**src/rtl/fsm_sorter.sv**
```systemverilog
// Multi-cycle bubble sorter: captures N unsigned values on start, performs one
// compare/swap per clock, then presents the ascending result with done.
module fsm_sorter #(
  parameter int unsigned N     = 6,
  parameter int unsigned WIDTH = 8
) (
  input  logic             clk,
  input  logic             rst,
  input  logic             start,
  input  logic [WIDTH-1:0] data_in     [N],
  output logic             done,
  output logic [WIDTH-1:0] data_sorted [N]
);

  // Counter width covers pass/index values 0..N-1.
  localparam int unsigned CW      = (N > 2) ? $clog2(N) : 1;
  localparam int unsigned LastIdx = (N >= 2) ? N - 2 : 0;
  localparam logic [CW-1:0] Last  = CW'(LastIdx);

  typedef enum logic [1:0] {StIdle, StSort, StDone} state_e;

  state_e           state_q, state_d;
  logic [CW-1:0]    i_q, i_d;
  logic [CW-1:0]    j_q, j_d;
  logic             done_q, done_d;
  logic [WIDTH-1:0] a_q      [N];
  logic [WIDTH-1:0] a_d      [N];
  logic [WIDTH-1:0] sorted_q [N];
  logic [WIDTH-1:0] sorted_d [N];

  // State, working array, counters and registered outputs.
  always_ff @(posedge clk or posedge rst) begin
    if (rst) begin
      state_q  <= StIdle;
      i_q      <= '0;
      j_q      <= '0;
      done_q   <= 1'b0;
      a_q      <= '{default: '0};
      sorted_q <= '{default: '0};
    end else begin
      state_q  <= state_d;
      i_q      <= i_d;
      j_q      <= j_d;
      done_q   <= done_d;
      a_q      <= a_d;
      sorted_q <= sorted_d;
    end
  end

  // Next-state: capture on start, one compare/swap per SORT cycle, publish on exit.
  always_comb begin
    state_d  = state_q;
    i_d      = i_q;
    j_d      = j_q;
    done_d   = done_q;
    a_d      = a_q;
    sorted_d = sorted_q;
    unique case (state_q)
      StIdle, StDone: begin
        if (start) begin
          a_d    = data_in;
          i_d    = '0;
          j_d    = '0;
          done_d = 1'b0;
          if (N == 1) begin
            // A single element is already sorted.
            state_d  = StDone;
            done_d   = 1'b1;
            sorted_d = data_in;
          end else begin
            state_d = StSort;
          end
        end
      end
      StSort: begin
        // Strict greater-than keeps equal values in place.
        for (int k = 0; k < int'(N) - 1; k++) begin
          if (CW'(k) == j_q && a_q[k] > a_q[k+1]) begin
            a_d[k]   = a_q[k+1];
            a_d[k+1] = a_q[k];
          end
        end
        if (j_q == Last - i_q) begin
          j_d = '0;
          i_d = i_q + 1'b1;
          if (i_q == Last) begin
            state_d  = StDone;
            done_d   = 1'b1;
            sorted_d = a_d;
          end
        end else begin
          j_d = j_q + 1'b1;
        end
      end
      default: state_d = StIdle;
    endcase
  end

  assign done        = done_q;
  assign data_sorted = sorted_q;

endmodule

```
**config.mk**
```make
export PLATFORM = asap7
export DESIGN_NAME = fsm_sorter
export DESIGN_NICKNAME = d
export VERILOG_FILES = /design/src/rtl/fsm_sorter.sv
export SDC_FILE = /design/constraint.sdc
export NUM_CORES = 1
export LEC_CHECK = 0
export BUFFER_PORTS_ARGS = -buffer_cell BUFx2_ASAP7_75t_R
export CAP_MARGIN = 0
export CORE_MARGIN = 1
export CORE_UTILIZATION = 55
export CORNER = TC
export DETAILED_ROUTE_END_ITERATION = 8
export GPL_ROUTABILITY_DRIVEN = 0
export GPL_TIMING_DRIVEN = 0
export PLACE_DENSITY = 0.79
export SYNTH_ARGS = -nofsm -noshare
export SYNTH_HDL_FRONTEND = slang
export SYNTH_SLANG_ARGS = --single-unit
export TNS_END_PERCENT = 5
```
**constraint.sdc**
```tcl
# times in ps, capacitances in fF
create_clock -name clk -period 410 [get_ports clk]
set_input_delay 20.5 -clock clk [delete_from_list [all_inputs] [get_ports clk]]
set_output_delay 20.5 -clock clk [all_outputs]
set_load 2 [all_outputs]
```
[Word level (Yosys, flattened, before mapping)]
Cells that the tools add are included.
Operators by class
  add/subtract/negate cells: 3
  $lt $le $gt $ge: 5
  equal/unequal tests: 11
  mux-type cells: 21
  reduce and logical (&&, ||, !) cells: 14
Operators by type and width (number)
  two-way mux 16 bit: 6
  case mux 48 bit (2 select lines): 1
  two-way mux 48 bit: 1
  greater-than comparator 8 bit: 5
  case mux 3 bit (2 select lines): 2
  two-way mux 3 bit: 3
  AND reduction 3 bit: 3
  adder 3 x 1 -> 3 bit, second input constant: 2
  equality test 2 x 3 -> 1 bit, first input constant: 2
  two-way mux 2 bit: 3
  != test 2 bit, second input constant: 3
  logical AND 1 bit: 5
  case mux 2 bit (2 select lines): 1
  AND reduction 4 bit: 1
  equality test 1 x 3 -> 1 bit, first input constant: 1
  equality test 3 bit: 1
  equality test 3 bit, first input constant: 1
  equality test 3 bit, second input constant: 1
  zero test 3 bit: 1
  two-way mux 1 bit: 3
  subtractor 3 bit, first input constant: 1
  equality test 2 x 1 -> 1 bit, second input constant: 1
  equality test 2 bit, second input constant: 1
  zero test 2 bit: 1
  4 further kinds: 4
Storage, ports and cells
  bits in registers: 105
  bits of input ports: 51
  output and inout bits: 49

[Depth between registers and ports, before layout]
Gate-level depths: netlist of the first run.
  depth after elaboration: 9
  mapped depth: 10
  mapped depth without buffers: 7

[Worst setup path after synthesis of the first run]
OpenSTA, ideal clock, no wires.
  kind: reg-to-reg
  start point: reg a_q[30] (netlist bit)
  end point: reg sorted_q, in the netlist data_sorted[17]
  arrival: 323.0 ps
  required time: 384.5 ps
  setup slack: 61.6 ps
  cell stages (with the launch flop): 9
  path buffers: 1
  clock period less this slack: 348.4 ps
  path through: DFFASRHQNx1 > XOR2x1 > AO221x1 > OR4x1 > AOI21x1 > OAI21x1 > BUFx6f > AO221x2 > AOI21x1
Between the ends
  longest elaborated chain between the ends: 4
RTL lines
  start: declaration: RTL line 26  | logic [WIDTH-1:0] a_q [N];
  start signal: assignment: RTL line 38  | a_q <= '{default: '0};
  start signal: assignment: RTL line 45  | a_q <= a_d;
  greater-than comparator 8 bit: RTL line 78  | if (CW'(k) == j_q && a_q[k] > a_q[k+1]) begin
  logical AND 1 bit: RTL line 78
  two-way mux 16 bit (2 in series): RTL line 78
  end signal: assignment: RTL line 46  | sorted_q <= sorted_d;
  end: declaration: RTL line 28  | logic [WIDTH-1:0] sorted_q [N];
Every way passes these cells.
A chain may end at the register's enable or synchronous reset.

[Worst setup path after layout of the first run]
  start point: reg a_q[33] (netlist bit)
  end point: reg sorted_q, in the netlist data_sorted[36]
Between the ends
  longest elaborated chain between the ends: 5
  elaborated cells on any way between the ends: 7
  classes of those cells: 2 x order compare; 3 x mux; 2 x reduce/logical
RTL lines
  greater-than comparator 8 bit: RTL line 78
  logical AND 1 bit: RTL line 78
  two-way mux 16 bit: RTL line 78
  two-way mux 16 bit: RTL line 58  | unique case (state_q)
  two-way mux 16 bit *: RTL line 78
Every way passes the cells marked *; elsewhere a longest branch is shown, timed or not. The select of a mux whose other input is x is not followed.

==> run summary, run 1 <==
# fillers -> 1016
CP required -> 463 ps
H-tree levels -> 3
power per cell area -> 17600 nW/um^2
width of the die -> 15.9 microns
starting density of the core -> 55.8%
clock skew -> 5.50 ps
CP Capture Type -> register
clk slew on worst S/H paths -> 31 ps
core area -> 190 sq um
VDD IR max -> 4460 uV
Crit Path Max Fanout -> 10
Worst Hold Class -> in -> async
dpl ws -> 24.0 ps
crit-path cells -> INVx1 -> OA211x2 -> AO221x1 -> AOI221x1 -> OAI21x1 -> BUFx3 -> AOI21x1 -> OA21x2
status -> finished clean
wl on M2 -> 909 microns
Nets -> 1078
Root Buffer -> BUFx4
XOR/XNOR share of the synthesized area -> 4.13%
kind of critical path -> reg -> reg
DRT Pass-1 Iters -> 4
cell area after synthesis -> 106 sq um
f_max -> 2490 MHz
Post-DP HPWL -> 2010 microns
PortBufs -> 98
area grow syn2layout -> 20.8%
Tmin final -> 401 ps
share of layout cells above drive strength 1 -> 44.7%
clk sinks -> 105
Num CTS Buffers -> 9
WP buf/inv -> 2
fin crit share -> 97.8%
Clock Tree Buf Depth -> 2
Post-CTS Setup Bufs -> 0
CTS tree -> done
vias per cell -> 7.83
largest family of logic cells by synthesized area -> compound AO/OA/AOI/OAI gates
die area -> 253 sq um
simple-gate share of the synthesized area -> 13.7%
RSZ-0062 raised after global routing -> no
Setup Viol. Count Final -> 0
WL final -> 2710 microns
total congestion overflow -> 0
Lkg Pwr -> 98.5 nW
# diodes -> 0
vias in the first global route -> 7638
post-route design area -> 128 sq um
Startpoint Class -> register
clock latency on the worst-skew pair -> 68 ps
DRC -> 0
CP arrival -> 454 ps
max_cap viols -> 0
Hold Vio Cnt, Final -> 0
final hold slack -> 1.54 ps
global-route wire length before repair -> 4050 microns
Yosys cell types -> 44
Top-Level Pins -> 100
max-slew violation count -> 0
slack of the critical path -> 8.95 ps
Die Span Y -> 15.9 microns
delay-heaviest family, CP -> compound AO/OA/AOI/OAI gates
post-synthesis compound-gate area fraction -> 34.9%
TNS Setup -> 0 ps
adder-cell share of the synthesized area -> 0.247%
#FFs+latches synth -> 105
Avg WL per Cell -> 2.39 microns
M3 WL -> 1260 microns
post-synthesis sequential area ratio -> 37.4%
M4 routed WL -> 446 microns
Slew HR -> 63.7%
Syn. warnings -> 1
Worst-Margin Slew -> 116 ps
row count -> 51
delay of the slowest critical-path stage -> 93 ps
largest net degree at the start of global routing -> 41
GRT Total Usage -> 12.9%
Starting DRT DRC Count -> 322
routed via count -> 8881
slowest stage cell, crit path -> DFFASRHQNx1
synthesized area per cell -> 0.143 sq um
dpl cell area -> 122 sq um
Antenna Nets Post-Route -> 0
Post-Synthesis Cells -> 745
## worst paths after layout
path	cells after the start	startpoint	slack, ps	end
min in group clk	4	data_in[30]	5	a_q[30]
hold / removal	4	rst	2	data_sorted[31]
hold reg to reg	1	data_sorted[45]	55	data_sorted[45]
setup reg to reg	8	a_q[33]	9	data_sorted[36]
max in group asynchronous	6	rst	286	a_q[7]
setup / recovery	8	a_q[33]	9	data_sorted[36]
## cell usage in the layout (no fill, tap or decap), drive strengths merged, types with 25 or more instances in the layout
cell type,n
OA211,59
AO21,39
BUF,236
INV,110
OA21,33
AOI21,30
TIEHI,105
NAND2,25
DFFASRHQN,105
AO221,26
## cell type report
type                       count  area, sq um  share of cell area, %
inverter                     105         4.68                   3.65
tie                          105         4.59                   3.58
multi-input combinational    476         56.3                   43.9
clock inverter                 5        0.452                  0.352
buffer                        58         5.47                   4.26
sequential                   105         39.8                   31.0
clock buffer                  11         1.30                   1.01
timing repair buffer         167         12.8                   9.96
tap                          102         2.97                   2.32
## sequential cells by signal, indices dropped and copies added (netlist names)
name and count:
a_q 48, data_sorted 48, i_q 3, j_q 3, state_q 2, done 1
## routing by layer
layer	vias up	share of wire (%)	global-route usage, %
M1	3164	-	-
M2	4772	34	32.2
M3	850	46	24.4
M4	92	16	3.71
M5	3	3.3	3.42
M6	0	0.18	0
M7	-	0	0
## through the flow
stage | total power, mW | utilization [%] | std cells
2_1_floorplan | 1.82 | - | 849
3_3_place_gp | 2.05 | 63.5 | 1049
3_5_place_dp | 2.06 | 64.0 | 1051
4_1_cts | 2.24 | 67.3 | 1131
5_1_grt | 2.33 | 67.4 | 1134
6_report | 2.26 | 67.4 | 1134
## repair_timing
action / CTS / global route
setup endpoints to repair: 0 / 0
hold endpoints to repair: 79 / 3
gates resized for setup: 0 / 0
hold buffers: 64 / 3
## Yosys cell counts
cell	instances	area (sq um)
AOI211x1	5	0.875
XNOR2x2	7	1.12
AO21x1	39	3.41
XOR2x1	4	0.700
INVx1	101	4.42
OA222x2	15	2.62
MAJx2	2	0.262
AOI221x1	4	0.816
OR2x2	24	2.10
AOI22x1	12	1.75
NAND2x1	25	2.19
AND2x4	1	0.146
AO211x2	8	1.87
OA22x2	2	0.292
NAND3x1	2	0.321
OAI22x1	1	0.146
AO221x1	21	3.06
OA211x2	59	6.88
OR5x1	1	0.117
INVx2	4	0.233
AND4x1	2	0.204
BUFx2	34	2.48
AO31x2	2	0.467
NOR2x2	3	0.437
OA21x2	33	3.37
AO22x1	11	1.44
AO222x2	12	2.10
BUFx6f	13	1.90
BUFx3	6	0.525
BUFx4f	4	0.467
OR4x1	17	1.74
AO32x1	10	1.17
NOR2x1	20	1.75
OA31x2	3	0.656
AND3x1	24	2.10
OR3x1	17	1.49
OAI21x1	16	1.87
XOR2x2	16	2.57
DFFASRHQNx1	105	39.8
AO221x2	5	0.802
BUFx4	1	0.102
AOI21x1	30	3.50
AND2x2	23	2.01
TIEHIx1	1	0.0437
## kinds of logic after synthesis
family,after synthesis
buffers and inverters,163
adder cells (fa/ha/maj),2
XOR/XNOR,27
AO/OA/AOI/OAI,288
other,1
flip-flops,105
AND/OR/NAND/NOR,159
## power breakdown
part           internal (mW)  leakage, nW  switching, mW
Clock                 0.0649         2.16          0.107
Sequential             0.456         17.3          0.117
Combinational          0.727         79.0          0.788
## worst min-delay path, delay by kind of cell
kind,cells,cell delay (ps)
buffers and inverters,4,89
No activity file was read; power rests on OpenSTA's default activity.
==> run 2, diff against run 1 <==
PLACE_DENSITY = 0.8   (was 0.79)
SLEW_MARGIN = 20   (was unset)
==> run 2 against run 1 <==
- global-route usage hardly changed
- total power about the same
- worst setup slack better by 7.1 ps
- non-clock buffer count fell by 2
- routed wire length is 0.11% lower
- final area hardly changed
- first-iteration DRC count fell by 6.5%
- highest routed layer is now M5
==> run summary, run 2 (same netlist as run 1, synthesis figures left out) <==
vias per cell -> 7.87
row count -> 51
commonest non-fill, non-tap cells in the layout -> 199 x BUFx2, 105 x DFFASRHQNx1, 105 x TIEHIx1, 100 x INVx1, 59 x OA211x2
share of layout cells above drive strength 1 -> 44.6%
post-route design area -> 128 sq um
max_cap viols -> 0
Startpoint Class -> register
Tmin final -> 394 ps
global-route wire length before repair -> 4090 microns
Hold Vio Cnt, Final -> 0
Die Span Y -> 15.9 microns
Crit Path Max Fanout -> 10
CP required -> 462 ps
Slew HR -> 70.2%
clock skew -> 5.63 ps
WL final -> 2710 microns
clk sinks -> 105
largest net degree at the start of global routing -> 50
Avg WL per Cell -> 2.39 microns
Antenna Nets Post-Route -> 0
DRT Pass-1 Iters -> 4
VDD IR max -> 4720 uV
routed via count -> 8907
RSZ-0062 raised after global routing -> no
Starting DRT DRC Count -> 301
Top-Level Pins -> 100
clk slew on worst S/H paths -> 30 ps
CP arrival -> 446 ps
DRC -> 0
Worst Hold Class -> in -> reg
width of the die -> 15.9 microns
CP Capture Type -> register
Root Buffer -> BUFx4
commonest non-fill, non-tap cell in the layout -> BUFx2
Worst R2R Setup Slack -> 16 ps
status -> finished clean
cts repair resizes -> 0
fin crit share -> 96.1%
Tot Pwr -> 2.26 mW
vias in the first global route -> 7892
Post-CTS Setup Bufs -> 0
kind of critical path -> reg -> reg
GRT Total Usage -> 13.0%
total congestion overflow -> 0
# diodes -> 0
area grow syn2layout -> 20.7%
Clock Tree Buf Depth -> 2
Lkg Pwr -> 98.5 nW
max-slew violation count -> 0
H-tree levels -> 3
TNS Setup -> 0 ps
die area -> 253 sq um
PortBufs -> 98
Finished Core Util -> 67.4%
clock latency on the worst-skew pair -> 68 ps
Worst-Margin Slew -> 95.5 ps
starting density of the core -> 55.8%
Post-DP HPWL -> 1980 microns
CTS tree -> done
Nets -> 1076
Setup Viol. Count Final -> 0
final hold slack -> 4.21 ps
Num CTS Buffers -> 9
core area -> 190 sq um
power per cell area -> 17600 nW/um^2
f_max -> 2540 MHz
dpl cell area -> 122 sq um
[run 2: worst paths after layout]
kind                                      start         endpoint  cells past startpoint
worst max-delay path                    a_q[21]  data_sorted[12]                      8
worst min-delay path                 data_in[2]           a_q[2]                      5
worst max register to register          a_q[21]  data_sorted[12]                      8
worst min register to register  data_sorted[44]  data_sorted[44]                      1
max in group asynchronous                   rst   data_sorted[2]                      5
min in group asynchronous                   rst          a_q[46]                      5
[run 2: timing repair]
item / 4_1_cts / 5_1_grt
hold buffers: 65 / 0
setup endpoints to repair: 0 / 0
endpoints found under the hold margin: 152 / 0
[run 2: power by group]
part | internal [mW] | switching, mW | total, mW
clock | 0.0670 | 0.102 | 0.169
sequential | 0.456 | 0.118 | 0.574
combinational | 0.727 | 0.790 | 1.52
total | 1.25 | 1.01 | 2.26
[run 2: final cells by class]
| type | instances | area, sq um |
|---|---|---|
| Clock inverter | 3 | 0.277 |
| Timing Repair Buffer | 165 | 12.8 |
| Buffer | 58 | 5.47 |
| Tap cell | 102 | 2.97 |
| Inverter | 105 | 4.69 |
| Fill cell | 1000 | 62.0 |
| Tie cell | 105 | 4.59 |
| Multi-Input combinational cell | 476 | 56.3 |
| Sequential cell | 105 | 39.8 |
| Clock buffer | 13 | 1.44 |
[run 2: critical path, cell delays in order, from the launching register on]
cell and delay (ps):
DFFASRHQNx1 81, INVx1 38, AO22x1 39, OR5x1 49, AOI221x1 45, OAI21x1 41
BUFx6f 36, AOI21x1 21, OA21x2 26
[run 2: per-layer routing]
metal  part of all wire, %  track usage [%]  wire length (microns)
M2                      35             31.1                    934
M3                      47             25.0                   1260
M4                      16             4.42                    422
M5                     3.2             3.24                     86
M6                       0                0                      0
M7                       0                0                      0
[run 2: through the flow]
stage                     std cells  setup slack, ps
after detailed placement       1051             27.8
after global placement         1049             13.8
final                          1132             16.0
after CTS                      1132             23.3
after floorplan                 849             61.6
after global routing           1132             7.05
==> run 3, diff against run 2 <==
ABC_AREA = 1   (was unset)
CTS_CLUSTER_SIZE = 28   (was unset)
PLACE_DENSITY = 0.79   (was 0.8)
==> run 3 against run 2 <==
- critical path depth up 1
- maximum frequency up 2.0%
- register-to-register slack improved by 8 ps
- utilization is 1.0 points higher
- sequential share of layout area down 3.9 points
- non-clock buffer count rose by 57
- cell count up 22%
- count of clock-buffer cells in the layout shrank 2
- worst setup slack better by 7.6 ps
- via count is 3.6% higher
- critical path type unchanged
- largest cell class unchanged
- highest routed layer unchanged
==> run summary, run 3 <==
status -> finished clean
slack of the critical path -> 23.7 ps
Worst R2R Setup Slack -> 24 ps
VDD IR max -> 6230 uV
CP Capture Type -> register
clk sinks -> 105
core area -> 215 sq um
dpl ws -> 8.33 ps
max_cap viols -> 0
GRT Total Usage -> 12.1%
Endpoint, Worst Hold -> a_q[27]
top cell type's share of synthesized area -> 33.0%
DRC -> 0
cts repair resizes -> 0
row count -> 54
RR Endpoint -> data_sorted[16]
Yosys cell types -> 35
Clock Tree Buf Depth -> 2
WL final -> 2770 microns
Top-Level Pins -> 100
fin crit share -> 94.2%
Critical R2R Launch -> a_q[12]
power per cell area -> 19300 nW/um^2
Antenna Nets Post-Route -> 0
post-synthesis sequential area ratio -> 33.0%
RSZ-0062 raised after global routing -> no
largest net degree at the start of global routing -> 47
Post-Synthesis Cells -> 928
DRT Pass-1 Iters -> 4
dominant synthesized flop cell -> DFFASRHQNx1
area grow syn2layout -> 21.9%
clock skew -> 5.81 ps
clock latency on the worst-skew pair -> 70 ps
Avg WL per Cell -> 2.01 microns
total congestion overflow -> 0
WP buf/inv -> 2
CP arrival -> 436 ps
#FFs+latches synth -> 105
Die Span Y -> 16.8 microns
die area -> 283 sq um
kind of critical path -> reg -> reg
Num CTS Buffers -> 9
PortBufs -> 99
Setup Viol. Count Final -> 0
clk slew on worst S/H paths -> 33 ps
width of the die -> 16.8 microns
starting density of the core -> 56.1%
Finished Core Util -> 68.4%
Crit. Startpoint -> a_q[12]
Startpoint Class -> register
Crit path top cell by count -> OAI21x1
Worst Hold Class -> in -> reg
# fillers -> 1185
M3 usage -> 27.2%
synth cell count leaders -> 137 x NAND2x1, 118 x OAI21x1, 111 x INVx1
# diodes -> 0
TNS Setup -> 0 ps
vias in the first global route -> 8684
Tmin final -> 386 ps
Nets -> 1319
Root Buffer -> BUFx4
most frequent cell after synthesis -> NAND2x1
Hold Vio Cnt, Final -> 0
Synth area leaders -> DFFASRHQNx1 33%, OAI21x1 11%, NAND2x1 9.9%, AOI21x1 7.9%, NOR2x1 4.8%
crit-path cells -> INVx1 -> AOI22x1 -> NAND3x2 -> OAI21x1 -> NOR2x2 -> BUFx12f -> NAND2x2 -> OAI21x1 -> OAI21x1
global-route wire length before repair -> 4350 microns
Syn. warnings -> 1
synthesized area per cell -> 0.130 sq um
Starting DRT DRC Count -> 149
vias per cell -> 6.68
ys async rst share -> 100%
Crit Path Max Fanout -> 10
R2R cell count -> 9
delay of the slowest critical-path stage -> 86 ps
Slew HR -> 58.6%
H-tree levels -> 3
delay-heaviest family, CP -> compound AO/OA/AOI/OAI gates
f_max -> 2590 MHz
share of layout cells above drive strength 1 -> 33.2%
cell taking the most area after synthesis -> DFFASRHQNx1
CTS tree -> done
hold wc startpoint -> data_in[27]
hold path depth -> 5
max-slew violation count -> 0
M2 Resource Use GR -> 26.4%
busiest metal layer after global routing -> M3
commonest non-fill, non-tap cell in the layout -> BUFx2
commonest non-fill, non-tap cells in the layout -> 247 x BUFx2, 137 x NAND2x1, 118 x OAI21x1, 110 x INVx1
Lkg Pwr -> 105 nW
cell area after synthesis -> 121 sq um
GRT M4 Usage -> 2.39%
Tot Pwr -> 2.84 mW
Post-DP HPWL -> 2120 microns
Worst-Margin Slew -> 132 ps
routed via count -> 9225
slowest stage cell, crit path -> DFFASRHQNx1
CP required -> 460 ps
[run 3: cell types whose count changed after synthesis, moves of 21 or more]
cell     change
OAI21x1    +102
NAND3x1     +22
OA21x2      -22
NAND2x1    +112
OR2x2       -24
NOR2x1      +46
AO221x1     -21
OA211x2     -59
AOI21x1     +52
[run 3: area by class of cell]
class	instances	area [sq um]	share of cell area [%]
multi-input cells	635	69.5	47.2
clock buffers	11	1.17	0.793
clock inverters	5	0.481	0.327
well taps	108	3.15	2.14
inverters	132	6.17	4.19
plain buffers	55	5.19	3.53
repair buffers	225	17.0	11.6
tie cells	105	4.59	3.12
flip-flops and latches	105	39.8	27.1
[run 3: repair_timing]
action,CTS,global route
endpoints found under the setup margin,0,24
endpoints found under the hold margin,75,8
hold buffers,115,8
setup buffers,0,1
[run 3: layer usage]
| metal | up-vias | part of all wire, % | wire, microns |
|---|---|---|---|
| M1 | 3545 | - | - |
| M2 | 5106 | 34 | 945 |
| M3 | 504 | 55 | 1520 |
| M4 | 70 | 8.9 | 247 |
| M5 | 0 | 2.2 | 60 |
| M6 | 0 | 0 | 0 |
| M7 | - | 0 | 0 |
[run 3: cell families (layout without fill, tap and decap cells)]
group | Yosys count | count (layout) | synth area share, %
AND/OR/NAND/NOR | 316 | 316 | 25.9
AO/OA/AOI/OAI | 281 | 281 | 26.8
buffers and inverters | 187 | 428 | 9.38
flip-flops | 105 | 105 | 33.0
XOR/XNOR | 33 | 33 | 4.42
adder cells (fa/ha/maj) | 5 | 5 | 0.544
other | 1 | 105 | 0.0363
[run 3: worst max path at each step]
stage | endpoint | slack, ps | cells after the start
after floorplan | a_q[12] | 61 | 9
after global placement | data_sorted[17] | 0.7 | 2
after detailed placement | data_sorted[12] | 8 | 9
after CTS | data_sorted[18] | 6 | 9
after global routing | a_q[24] | 12 | 11
final | data_sorted[16] | 24 | 9
[run 3: through the flow]
stage,area (sq um),std cells,hold WS [ps]
floorplan,125,1032,16.9
global placement,136,1239,36.0
detailed placement,136,1241,36.4
CTS,146,1372,0.0481
global route,147,1381,0.520
finish,147,1381,2.41
[run 3: worst reg2reg max path: cells and delay by family (launching register included)]
family / cells / stage delay [ps]
buffers and inverters: 2 / 82
AOI/OAI and AO/OA: 4 / 118
and+or+nand+nor: 3 / 81
DFF: 1 / 86
[run 3: where the power goes]
part | switching (mW) | total [mW] | internal (mW)
logic | 1.23 | 2.04 | 0.804
registers | 0.134 | 0.639 | 0.505
clock network | 0.109 | 0.166 | 0.0573
